**src/rtl/sequential_alu.sv**
```systemverilog
// Multi-cycle ALU: single-cycle logic/arithmetic ops plus a bit-serial shifter and a
// shift-add multiplier, behind a start/busy/done handshake with registered result and flags.
module sequential_alu #(
   parameter int unsigned WIDTH      = 16,
   parameter int unsigned SHAMT_BITS = 5
) (
   input  logic             clock,
   input  logic             reset,
   input  logic             start,
   input  logic [2:0]       operation,
   input  logic [WIDTH-1:0] a,
   input  logic [WIDTH-1:0] b,
   output logic             busy,
   output logic             done,
   output logic [WIDTH-1:0] result,
   output logic             carry,
   output logic             low,
   output logic             flag,
   output logic             zero,
   output logic             negative
);

   localparam logic [2:0] OpAdd = 3'b000;
   localparam logic [2:0] OpSub = 3'b001;
   localparam logic [2:0] OpCmp = 3'b010;
   localparam logic [2:0] OpAnd = 3'b011;
   localparam logic [2:0] OpOr  = 3'b100;
   localparam logic [2:0] OpXor = 3'b101;
   localparam logic [2:0] OpLsh = 3'b110;
   localparam logic [2:0] OpMul = 3'b111;

   typedef enum logic [1:0] {StIdle, StShift, StMultiply, StFinish} state_e;

   state_e                state_q, state_d;
   logic [WIDTH-1:0]      mcand_q, mcand_d;
   logic [WIDTH-1:0]      work_q, work_d;
   logic [WIDTH-1:0]      hi_q, hi_d;
   logic [SHAMT_BITS-1:0] cnt_q, cnt_d;
   logic                  left_q, left_d;
   logic [WIDTH-1:0]      result_q, result_d;
   logic                  carry_q, carry_d;
   logic                  low_q, low_d;
   logic                  flag_q, flag_d;
   logic                  zero_q, zero_d;
   logic                  negative_q, negative_d;

   logic [SHAMT_BITS-1:0] amt_raw, amt_mag;
   logic                  amt_neg;
   logic [WIDTH:0]        sum_w, diff_w, mul_sum;
   logic [WIDTH-1:0]      shifted, mul_hi, mul_lo;
   logic                  shift_out;

   logic [WIDTH-1:0]      quick_res;
   logic                  quick_c, quick_l, quick_f, quick_n;

   assign amt_raw = b[SHAMT_BITS-1:0];
   assign amt_neg = amt_raw[SHAMT_BITS-1];
   assign amt_mag = amt_neg ? (~amt_raw + SHAMT_BITS'(1)) : amt_raw;

   assign sum_w  = {1'b0, a} + {1'b0, b};
   assign diff_w = {1'b0, a} - {1'b0, b};

   assign shifted   = left_q ? {work_q[WIDTH-2:0], 1'b0} : {1'b0, work_q[WIDTH-1:1]};
   assign shift_out = left_q ? work_q[WIDTH-1] : work_q[0];

   // One shift-add step: work_q holds the unconsumed multiplier bits, hi_q the partial sum.
   assign mul_sum = {1'b0, hi_q} + (work_q[0] ? {1'b0, mcand_q} : '0);
   assign mul_hi  = mul_sum[WIDTH:1];
   assign mul_lo  = {mul_sum[0], work_q[WIDTH-1:1]};

   always_comb begin
      quick_res = '0;
      quick_c   = 1'b0;
      quick_l   = 1'b0;
      quick_f   = 1'b0;
      quick_n   = 1'b0;
      unique case (operation)
         OpAdd: begin
            quick_res = sum_w[WIDTH-1:0];
            quick_c   = sum_w[WIDTH];
            quick_f   = (a[WIDTH-1] == b[WIDTH-1]) && (sum_w[WIDTH-1] != a[WIDTH-1]);
         end
         OpSub: begin
            quick_res = diff_w[WIDTH-1:0];
            quick_c   = diff_w[WIDTH];
            quick_f   = (a[WIDTH-1] != b[WIDTH-1]) && (diff_w[WIDTH-1] != a[WIDTH-1]);
         end
         OpCmp: begin
            quick_res = diff_w[WIDTH-1:0];
            quick_l   = diff_w[WIDTH];
            quick_n   = $signed(a) < $signed(b);
         end
         OpAnd: quick_res = a & b;
         OpOr:  quick_res = a | b;
         OpXor: quick_res = a ^ b;
         OpLsh: quick_res = a;
         OpMul: quick_res = '0;
      endcase
   end

   always_comb begin
      state_d    = state_q;
      mcand_d    = mcand_q;
      work_d     = work_q;
      hi_d       = hi_q;
      cnt_d      = cnt_q;
      left_d     = left_q;
      result_d   = result_q;
      carry_d    = carry_q;
      low_d      = low_q;
      flag_d     = flag_q;
      zero_d     = zero_q;
      negative_d = negative_q;

      case (state_q)
         StIdle: begin
            if (start) begin
               if (operation == OpMul) begin
                  mcand_d = a;
                  work_d  = b;
                  hi_d    = '0;
                  cnt_d   = SHAMT_BITS'(WIDTH);
                  state_d = StMultiply;
               end else if (operation == OpLsh && amt_mag != '0) begin
                  work_d  = a;
                  cnt_d   = amt_mag;
                  left_d  = ~amt_neg;
                  state_d = StShift;
               end else begin
                  result_d   = quick_res;
                  carry_d    = quick_c;
                  low_d      = quick_l;
                  flag_d     = quick_f;
                  zero_d     = (quick_res == '0);
                  negative_d = quick_n;
                  state_d    = StFinish;
               end
            end
         end
         StShift: begin
            work_d = shifted;
            cnt_d  = cnt_q - SHAMT_BITS'(1);
            if (cnt_q == SHAMT_BITS'(1)) begin
               result_d   = shifted;
               carry_d    = shift_out;
               low_d      = 1'b0;
               flag_d     = 1'b0;
               zero_d     = (shifted == '0);
               negative_d = 1'b0;
               state_d    = StFinish;
            end
         end
         StMultiply: begin
            hi_d   = mul_hi;
            work_d = mul_lo;
            cnt_d  = cnt_q - SHAMT_BITS'(1);
            if (cnt_q == SHAMT_BITS'(1)) begin
               result_d   = mul_lo;
               carry_d    = |mul_hi;
               low_d      = 1'b0;
               flag_d     = 1'b0;
               zero_d     = (mul_lo == '0);
               negative_d = 1'b0;
               state_d    = StFinish;
            end
         end
         StFinish: state_d = StIdle;
         default:  state_d = StIdle;
      endcase
   end

   always_ff @(posedge clock or negedge reset) begin
      if (!reset) begin
         state_q    <= StIdle;
         mcand_q    <= '0;
         work_q     <= '0;
         hi_q       <= '0;
         cnt_q      <= '0;
         left_q     <= 1'b0;
         result_q   <= '0;
         carry_q    <= 1'b0;
         low_q      <= 1'b0;
         flag_q     <= 1'b0;
         zero_q     <= 1'b0;
         negative_q <= 1'b0;
      end else begin
         state_q    <= state_d;
         mcand_q    <= mcand_d;
         work_q     <= work_d;
         hi_q       <= hi_d;
         cnt_q      <= cnt_d;
         left_q     <= left_d;
         result_q   <= result_d;
         carry_q    <= carry_d;
         low_q      <= low_d;
         flag_q     <= flag_d;
         zero_q     <= zero_d;
         negative_q <= negative_d;
      end
   end

   assign busy     = (state_q == StShift) || (state_q == StMultiply);
   assign done     = (state_q == StFinish);
   assign result   = result_q;
   assign carry    = carry_q;
   assign low      = low_q;
   assign flag     = flag_q;
   assign zero     = zero_q;
   assign negative = negative_q;

endmodule

```
**config.mk**
```make
export PLATFORM = asap7
export DESIGN_NAME = sequential_alu
export DESIGN_NICKNAME = d
export VERILOG_FILES = /design/src/rtl/sequential_alu.sv
export SDC_FILE = /design/constraint.sdc
export NUM_CORES = 1
export LEC_CHECK = 0
export ABC_AREA = 1
export BUFFER_PORTS_ARGS = -buffer_cell BUFx2_ASAP7_75t_R
export CAP_MARGIN = 10
export CORE_ASPECT_RATIO = 1.25
export CORE_UTILIZATION = 55
export CORNER = BC
export CTS_CLUSTER_SIZE = 40
export DETAILED_ROUTE_END_ITERATION = 12
export GPL_ROUTABILITY_DRIVEN = 0
export GPL_TIMING_DRIVEN = 0
export MAX_ROUTING_LAYER = M5
export PLACE_DENSITY_LB_ADDON = 0.2
export SYNTH_ARGS = -nofsm -noshare
export SYNTH_HDL_FRONTEND = slang
export SYNTH_SLANG_ARGS = --single-unit
```
**constraint.sdc**
```tcl
# times in ps, capacitances in fF
create_clock -name clock -period 670 [get_ports clock]
set_clock_uncertainty 20 [all_clocks]
set_input_delay 33.5 -clock clock [delete_from_list [all_inputs] [get_ports clock]]
set_output_delay 33.5 -clock clock [all_outputs]
set_load 0.5 [all_outputs]
```
==> results of run 1 <==
-- worst register-to-register path, delay by kind of cell, from the launching register on --
family / cells / stage delay [ps]
compound gates: 3 / 35
buf+inv: 4 / 87
flops: 1 / 54
simple gates: 6 / 107
-- timing repair --
| action | 4_1_cts | 5_1_grt |
|---|---|---|
| hold buffers | 32 | 0 |
| setup endpoints to repair | 0 | 0 |
| hold endpoints to repair | 20 | 0 |
-- power groups by stage --
stage / Sequential, mW / Clock [mW] / Combinational (mW)
detailed placement: 0.383 / 0 / 1.25
finish: 0.379 / 0.125 / 1.26
CTS: 0.378 / 0.125 / 1.26
global placement: 0.382 / 0 / 1.24
global route: 0.383 / 0.129 / 1.31
floorplan: 0.371 / 0 / 1.10
-- layout make-up --
type,instances,area (um^2)
fillers,1448,92.4
multi-input cells,869,92.3
flip-flops and latches,77,29.2
inverters,193,8.78
plain buffers,56,5.09
repair buffers,68,4.96
well taps,128,3.73
tie cells,77,3.37
clock buffers,12,1.50
clock inverters,4,0.350
-- metrics by stage --
step	util	total power, mW	setup slack [ps]	instances
global placement	0.601	1.63	352	1436
global route	0.618	1.83	343	1484
floorplan	-	1.47	381	1272
finish	0.618	1.77	353	1484
detailed placement	0.601	1.64	350	1436
CTS	0.618	1.76	357	1484
-- registers in the layout, indices dropped and copies added, names as in the netlist --
name	cells
mcand_q	16
low	1
cnt_q	5
work_q	16
left_q	1
carry	1
state_q	2
result	16
zero	1
flag	1
hi_q	16
negative	1
-- kinds of logic after synthesis --
logic type | after synthesis
other cells | 1
simple gates | 425
xor+xnor | 57
buf+inv | 249
flops | 77
fa+ha+maj | 9
compound gates | 378
-- layout by cell type, fill, tap and decap left out, types with 11 or more instances in the layout --
| cell | Yosys | final |
|---|---|---|
| OA21x2 | 28 | 28 |
| XNOR2x2 | 18 | 18 |
| AND2x2 | 45 | 45 |
| OAI22x1 | 11 | 11 |
| AO32x1 | 18 | 18 |
| AOI22x1 | 11 | 11 |
| AND3x1 | 26 | 26 |
| AOI21x1 | 81 | 81 |
| TIEHIx1 | 1 | 77 |
| BUFx3 | 21 | 21 |
| INVx1 | 175 | 175 |
| NOR2x1 | 165 | 165 |
| NAND2x1 | 126 | 126 |
| OAI21x1 | 91 | 91 |
| NOR2x2 | 19 | 19 |
| DFFASRHQNx1 | 77 | 77 |
| INVx2 | 15 | 15 |
| BUFx2 | 23 | 91 |
| AO21x1 | 113 | 113 |
| XOR2x2 | 38 | 38 |
-- worst max path at each step --
stage                       endpoint  cells after the start
after global routing           carry                     13
after floorplan           result[12]                     15
after global placement          zero                     15
final                          carry                     13
after detailed placement        zero                     15
after CTS                      carry                     13
-- routing by layer --
| metal | share of wire | up-vias | wire, um |
|---|---|---|---|
| M4 | 0.074 | 81 | 241 |
| M7 | 0 | - | 0 |
| M6 | 0 | 0 | 0 |
| M1 | - | 4110 | - |
| M3 | 0.57 | 555 | 1860 |
| M2 | 0.32 | 5886 | 1060 |
| M5 | 0.031 | 0 | 101 |
==> reports/qor.txt, run 1 <==
Status: finished, final reports clean
Boundary pin count: 61
Die footprint: 313 um^2
Largest net degree at the start of global routing: 78
Post-synthesis simple-gate area fraction: 0.296
Largest family of logic cells by synthesized area: compound AO/OA/AOI/OAI gates
Area leader, netlist: DFFASRHQNx1
Fin crit share: 0.472
XOR/XNOR Fraction of Synth Area: 0.0676
Setup violators final: 0
Required @ worst endpoint: 685 ps
Final hold slack: 1.52 ps
Syn avg cell area: 0.113 um^2
GR Util M2: 0.255
# DRC: 0
Number of global-route vias before repair: 9863
Clock buffer depth: 2
Crit path buffers/inverters: 4
Min Tclk post-route: 317 ps
Combinational share of power: 0.715
Hold-critical path endpoint: mcand_q[15]
Max-slew headroom: 0.106
Count of cell types in the netlist: 41
Max cap viols: 0
Reg2Reg Setup Slack: 353 ps
Synth Register Bits: 77
Post-CTS sizing: 0
FP Rows: 64
Worst setup path start: state_q[1]
Async set or reset register ratio after synthesis: 1.00
First-pass GRT wire length: 5040 um
RSZ-0062 raised after global routing: no
Dpl hpwl: 2730 um
Fmax achieved: 3160 MHz
P_sw: 865 uW
Cell family with most CP delay: simple AND/OR/NAND/NOR gates
Peak VDD IR: 3.24 mV
Die Span X: 16.0 um
Placed Area: 145 um^2
Layout overhead on the synthesized area: 10.2%
Hold Path Class: input port to register
Reg-to-reg startpoint: state_q[1]
Layout cell share with drive strength beyond 1: 0.253
Post-synthesis compound-gate area fraction: 0.308
Commonest cells in the synthesized netlist: INVx1, NOR2x1, NAND2x1, AO21x1, OAI21x1
Final hold vios: 0
Max Slew Vio Count: 0
Syn Inst Count: 1196
Hold Crit Depth: 3
Post-Syn Area: 135 um^2
Post-Route WL: 3260 um
PortBufs: 36
Power per cell area: 11800 nW/um^2
Least-Margin Pin Slew: 286 ps
M4 Use GR: 0.0124
Switching part of the total: 0.489
Antenna viol nets, final: 0
Total CTS buffers: 9
H-tree Lvls: 3
Die Ht: 19.5 um
Core area: 242 um^2
Synthesized-area fraction occupied by adder cells: 0.00980
Sequential power share: 0.214
Via/cell ratio: 7.16
Post-synth top area share: 0.216
Hold Crit Start: a[15]
Most numerous cell in the Yosys netlist: INVx1
Routed WL per cell: 2.19 um
Antenna cells: 0
Fin nets: 1391
Post-CTS Setup Bufs: 0
Most used routing layer: M3
Starting Density: 0.560
Crit end category: register
Leakage power: 82.6 nW
Int Pwr: 904 uW
Reg2reg end: carry
Root Buffer Master: BUFx4
Clock power frac: 0.071
CTS tree: done
Clk Latency, worst-skew pair: 49 ps
Vias: 10632
Worst-path cell chain: INVx2 -> NAND2x2 -> INVx3 -> NOR2x2 -> INVx2 -> AND2x2 -> NOR2x1 -> OAI21x1 -> NOR2x2 -> BUFx3 -> NAND2x1 -> AOI21x1 -> AOI21x1
Top FF cell, synth: DFFASRHQNx1
GR Util M3: 0.303
Critical path class: register to register
Sequential share of the synthesized area: 0.216
CP max-delay cell: DFFASRHQNx1
CP peak stage delay: 54 ps
Main area contributors after synthesis: DFFASRHQNx1, NOR2x1, NAND2x1, OAI21x1, AO21x1
Total global-route track usage: 0.164
Synth warn: 1
Grt ovf: 0
Critical Path Fanout Max: 10
Iteration-0 DRC Markers: 208
R2R cell count: 13
Setup crit start kind: register
Worst Path Arrival: 331 ps
DRT Pass-1 Iters: 4
CTS clock-pin slew for the worst setup and hold paths: 19 ps
Post-route cell area: 149 um^2
Sum Neg Setup Slack: 0 ps
Clock sink total: 77
Power figures use the tool's default switching activity.
==> run 2, diff against run 1 <==
- clock period: 670 -> 320 ps (I/O delays scaled with it)
==> run 2 against run 1 <==
The run now ends with hold timing unresolved. Final cell count increased by 2.6%. Core utilization up 1.2 points. Sequential cell count unchanged. Fmax up 1.4%. Sequential share of layout area is 0.37 points lower. Global-route usage is 0.21 points higher. Final area is 1.9% higher. First-iteration DRC count rose by 2.4%. Non-clock buffer count rose by 38. Critical path type unchanged. Highest routed layer unchanged.
==> reports/qor.txt, run 2 (synthesis gave the netlist of run 1 again) <==
Layout cell share with drive strength beyond 1: 0.273 (+0.0204)
CTS clock-pin slew for the worst setup and hold paths: 19 ps (about the same)
Util after Layout: 0.630 (+0.0118)
Clk Latency, worst-skew pair: 49 ps (about the same)
Post-Route WL: 3310 um (+1.7%)
Crit end category: register
Dpl hpwl: 2730 um (unchanged)
Starting Density: 0.560 (unchanged)
RSZ-0062 raised after global routing: no
H-tree Lvls: 3 (unchanged)
CP max-delay cell: DFFASRHQNx1
# DRC: 0 (unchanged)
First-pass GRT wire length: 5110 um (+1.3%)
DP Worst Slack: 11.1 ps (-339 ps)
Setup crit start kind: register
Fin crit share: 0.976 (+0.503)
Sum Neg Setup Slack: 0 ps (unchanged)
Status: finished, violations left
Reg2reg end: carry
Total global-route track usage: 0.166 (+0.00209)
Total CTS buffers: 9 (unchanged)
Most used routing layer: M3
Post-route cell area: 152 um^2 (+1.9%)
Largest net degree at the start of global routing: 78 (unchanged)
FP Rows: 64 (unchanged)
Violated checks: hold timing
Reg2Reg Setup Slack: 8 ps (-346 ps)
Die footprint: 313 um^2 (unchanged)
Core area: 242 um^2 (unchanged)
Root Buffer Master: BUFx4
Reg-to-reg startpoint: state_q[1]
Placed Area: 145 um^2 (unchanged)
GR Util M2: 0.256 (+0.000951)
Most frequent cells in the layout: INVx1, NOR2x1, NAND2x1, BUFx2, AO21x1
Critical Path Fanout Max: 10 (unchanged)
Clock sink total: 77 (unchanged)
Worst Setup Slack, final: 7.74 ps (-346 ps)
Final hold vios: 5 (+5)
Peak VDD IR: 6.92 mV (+110%)
Fin nets: 1429 (+2.7%)
Hold Path Class: input port to async pin
Required @ worst endpoint: 335 ps (-350 ps)
Final hold slack: -4.38 ps (-5.90 ps)
Clock buffer depth: 2 (unchanged)
Setup violators final: 0 (unchanged)
Critical path class: register to register
PortBufs: 36 (unchanged)
Commonest non-fill, non-tap cell in the layout: INVx1
Critical Path Sink: carry
M4 Use GR: 0.0116 (-0.000743)
Worst Path Arrival: 327 ps (-4 ps)
Leakage power: 84.5 nW (+2.3%)
Iteration-0 DRC Markers: 213 (+2.4%)
Via/cell ratio: 7.10 (-0.94%)
GR Util M3: 0.310 (+0.00780)
Max cap viols: 0 (unchanged)
CP peak stage delay: 54 ps (about the same)
Routed WL per cell: 2.18 um (-0.85%)
Power, Total: 3.77 mW (+110%)
Worst setup path start: state_q[1]
Die Ht: 19.5 um (unchanged)
Max Slew Vio Count: 0 (unchanged)
R2R cell count: 13 (unchanged)
Min Tclk post-route: 312 ps (-4.24 ps)
Antenna viol nets, final: 0 (unchanged)
Power per cell area: 24800 nW/um^2 (+110%)
Vias: 10802 (+1.6%)
Least-Margin Pin Slew: 286 ps (-0.340 ps)
Boundary pin count: 61 (unchanged)
CTS tree: done
Layout overhead on the synthesized area: 12.3%
Die Span X: 16.0 um (unchanged)
Fmax achieved: 3200 MHz (+1.4%)
Antenna cells: 0 (unchanged)
Worst-path cell chain: INVx2 -> NAND2x2 -> INVx3 -> NOR2x2 -> INVx2 -> AND2x2 -> NOR2x1 -> OAI21x1 -> NOR2x2 -> BUFx4f -> NAND2x1 -> AOI21x1 -> AOI21x1
Grt ovf: 0 (unchanged)
Max-slew headroom: 0.108 (+0.00106)
DRT Pass-1 Iters: 4 (unchanged)
Number of global-route vias before repair: 10030 (+1.7%)
## run 2: final cells by class
class	instances	area (um^2)
clock inverters	4	0.350
clock buffers	12	1.50
fillers	1435	89.5
inverters	193	8.78
tie cells	77	3.37
multi-input cells	869	92.3
repair buffers	106	7.79
plain buffers	56	5.12
well taps	128	3.73
flip-flops and latches	77	29.2
## run 2: worst min path at each step
stage,start,end,slack [ps],cells past startpoint
after floorplan,reset,carry,-21,0
after global placement,a[3],mcand_q[3],15,2
after detailed placement,a[3],mcand_q[3],16,2
after CTS,reset,result[2],0.3,1
after global routing,reset,result[2],-2,2
final,reset,result[2],-4,2
## run 2: repair_timing
action / CTS / global route
setup buffers: 0 / 4
setup endpoints to repair: 0 / 3
hold endpoints to repair: 38 / 7
hold buffers: 64 / 2
resized for setup: 0 / 1
## run 2: where the power goes
group          switching (mW)  internal (mW)
Sequential              0.165          0.629
Combinational            1.53           1.19
Clock                   0.138          0.124
## run 2: through the flow
| step | hold slack, ps | instances |
|---|---|---|
| after global placement | 15.0 | 1436 |
| after floorplan | -20.9 | 1272 |
| after global routing | -2.37 | 1522 |
| final | -4.38 | 1522 |
| after CTS | 0.302 | 1516 |
| after detailed placement | 15.5 | 1436 |
## run 2: routing by layer
| metal | wire length (um) | up-vias |
|---|---|---|
| M1 | - | 4186 |
| M2 | 1060 | 5973 |
| M3 | 1910 | 567 |
| M4 | 247 | 76 |
| M5 | 94 | 0 |
| M6 | 0 | 0 |
| M7 | 0 | - |
## run 2: worst max-delay path, delay by kind of cell (launching register included)
kind / cells / cell delay (ps)
and+or+nand+nor: 6 / 102
buffers and inverters: 4 / 76
DFF: 1 / 54
AOI/OAI and AO/OA: 3 / 35
==> run 3, diff against run 2 <==
- CORE_UTILIZATION: 55 -> 40
- RECOVER_POWER: default -> 50
==> run 3 against run 2 <==
The run ends with hold timing, slew limit unresolved. Hold slack got worse by 16 ps. Critical path depth is 1 lower. Register-to-register slack gained 4 ps. Clock-buffer cell count is 1 higher. Die area grew 33%. Via count fell by 1.9%. Final area increased by 0.16%. Sequential share of layout area about the same. Global-route usage decreased by 3.1 points.
==> reports/qor.txt, run 3 (synthesis gave the netlist of run 1 again) <==
Post-Route WL: 3550 um (+7.2%)
Final hold vios: 11 (+6)
Fin crit share: 0.963 (-0.0129)
Most frequent cells in the layout: INVx1, NOR2x1, NAND2x1, BUFx2, AO21x1
DRT Pass-1 Iters: 4 (unchanged)
Die Ht: 22.6 um (+15%)
Vias: 10596 (-1.9%)
Power, Total: 3.78 mW (+0.19%)
Reg2reg end: result[14]
Clock buffer depth: 2 (unchanged)
Setup violators final: 0 (unchanged)
Required @ worst endpoint: 336 ps (about the same)
Antenna viol nets, final: 0 (unchanged)
R2R cell count: 12 (-1)
Total CTS buffers: 9 (unchanged)
Die Span X: 18.5 um (+15%)
Critical Path Fanout Max: 10 (unchanged)
Die footprint: 417 um^2 (+33%)
Switching part of the total: 0.482 (-0.00283)
Total global-route track usage: 0.135 (-0.0310)
Via/cell ratio: 6.90 (-2.8%)
Max cap viols: 0 (unchanged)
Leakage power: 84.3 nW (-0.24%)
Layout cell share with drive strength beyond 1: 0.270 (-0.00347)
PortBufs: 36 (unchanged)
Violated checks: hold timing, slew limit
Root Buffer Master: BUFx4
Largest net degree at the start of global routing: 78 (unchanged)
Core area: 332 um^2 (+38%)
Dpl hpwl: 2940 um (+7.5%)
Most used routing layer: M3
Final hold slack: -19.9 ps (-15.5 ps)
Clock power frac: 0.073 (+0.004)
Max-slew headroom: -0.143 (-0.251)
M4 Use GR: 0.00914 (-0.00251)
Util after Layout: 0.459 (-0.171)
Iteration-0 DRC Markers: 129 (-39%)
Number of global-route vias before repair: 9864 (-1.7%)
Worst Path Arrival: 324 ps (-3 ps)
Int Pwr: 1.96 mW (+0.74%)
Min Tclk post-route: 308 ps (-4.12 ps)
Reg2Reg Setup Slack: 12 ps (+4 ps)
Reg-to-reg startpoint: state_q[1]
Clock sink total: 77 (unchanged)
H-tree Lvls: 3 (unchanged)
Clk Latency, worst-skew pair: 48 ps (about the same)
P_sw: 1.82 mW (-0.40%)
Cells after DPL: 1458 (+1.5%)
Fin nets: 1422 (-0.49%)
Grt ovf: 0 (unchanged)
Starting Density: 0.407 (-0.153)
Commonest non-fill, non-tap cell in the layout: INVx1
Least-Margin Pin Slew: 366 ps (+80.3 ps)
Sequential power share: 0.210 (about the same)
FP Rows: 75 (+17%)
Critical path class: register to register
Antenna cells: 0 (unchanged)
Combinational share of power: 0.717 (-0.003)
First-pass GRT wire length: 5440 um (+6.4%)
GR Util M2: 0.215 (-0.0412)
Boundary pin count: 61 (unchanged)
Power per cell area: 24800 nW/um^2 (about the same)
Setup crit start kind: register
Layout overhead on the synthesized area: 12.5%
RSZ-0062 raised after global routing: no
Max Slew Vio Count: 50 (+50)
Hold Path Class: input port to async pin
Peak VDD IR: 15.8 mV (+130%)
Sum Neg Setup Slack: 0 ps (unchanged)
# DRC: 0 (unchanged)
Crit end category: register
Status: finished, violations left
Final std cells w/o fill: 1536 (+0.92%)
Routed WL per cell: 2.31 um (+6.3%)
CTS clock-pin slew for the worst setup and hold paths: 19 ps (about the same)
Fmax achieved: 3250 MHz (+1.3%)
CTS tree: done
GR Util M3: 0.251 (-0.0596)
## run 3: cell count changes in the layout (fill, tap and decap cells not counted), sizes merged
cell	previous run	this run
INV	197	195
BUF	174	168
## run 3: layout make-up
cell class                      instances  area [um^2]
Clock buffer                           13         1.79
Clock inverter                          2        0.146
Multi-Input combinational cell        869         92.4
Sequential cell                        77         29.2
Tap cell                              150         4.37
Timing Repair Buffer                   99         7.23
Tie cell                               77         3.37
Fill cell                            1873          180
Buffer                                 56         5.12
Inverter                              193         8.79
## run 3: critical path, stage by stage, from the launching register on
cell and delay, ps:
DFFASRHQNx1 54, INVx3 17, NAND2x2 19, INVx3 17, NOR2x2 20, INVx2 13, AND2x2 19, NOR2x1 18
OAI21x1 19, NOR2x2 18, BUFx4f 25, OA21x2 19, AO21x1 11
## run 3: how the worst max path moves through the flow
stage	start	endpoint	slack, ps	depth (start not counted)
after detailed placement	state_q[1]	result[14]	11	12
after CTS	state_q[1]	carry	8	12
final	state_q[1]	result[14]	12	12
after global placement	state_q[1]	carry	12	12
after global routing	state_q[1]	carry	0.5	13
after floorplan	work_q[0]	carry	42	15
## run 3: power by group through the flow
stage	Clock, mW	Combinational, mW	Sequential, mW
3_3_place_gp	0	2.63	0.803
3_5_place_dp	0	2.65	0.803
4_1_cts	0.278	2.71	0.793
2_1_floorplan	0	2.30	0.778
6_report	0.275	2.71	0.794
5_1_grt	0.288	2.83	0.804
## run 3: layer usage
metal  share of wire  routed length (um)  vias to the layer above
M1                 -                   -                     4171
M4             0.055                 194                       61
M2              0.35                1240                     5925
M5             0.022                  77                        0
M6                 0                   0                        0
M3              0.57                2040                      439
M7                 0                   0                        -
## run 3: through the flow
step | worst slack (ps) | cell area, um^2 | hold slack, ps
floorplan | 41.9 | 139 | -20.9
global placement | 11.8 | 146 | 15.7
detailed placement | 10.6 | 146 | 15.7
CTS | 7.56 | 152 | 0.321
global route | 0.497 | 152 | 1.09
finish | 11.9 | 152 | -19.9
## run 3: timing repair
action                                  in CTS  in global routing
setup buffers                                0                  1
hold buffers                                62                  0
endpoints found under the hold margin       36                  0
endpoints found under the setup margin       0                  3
resized for setup                            0                  3
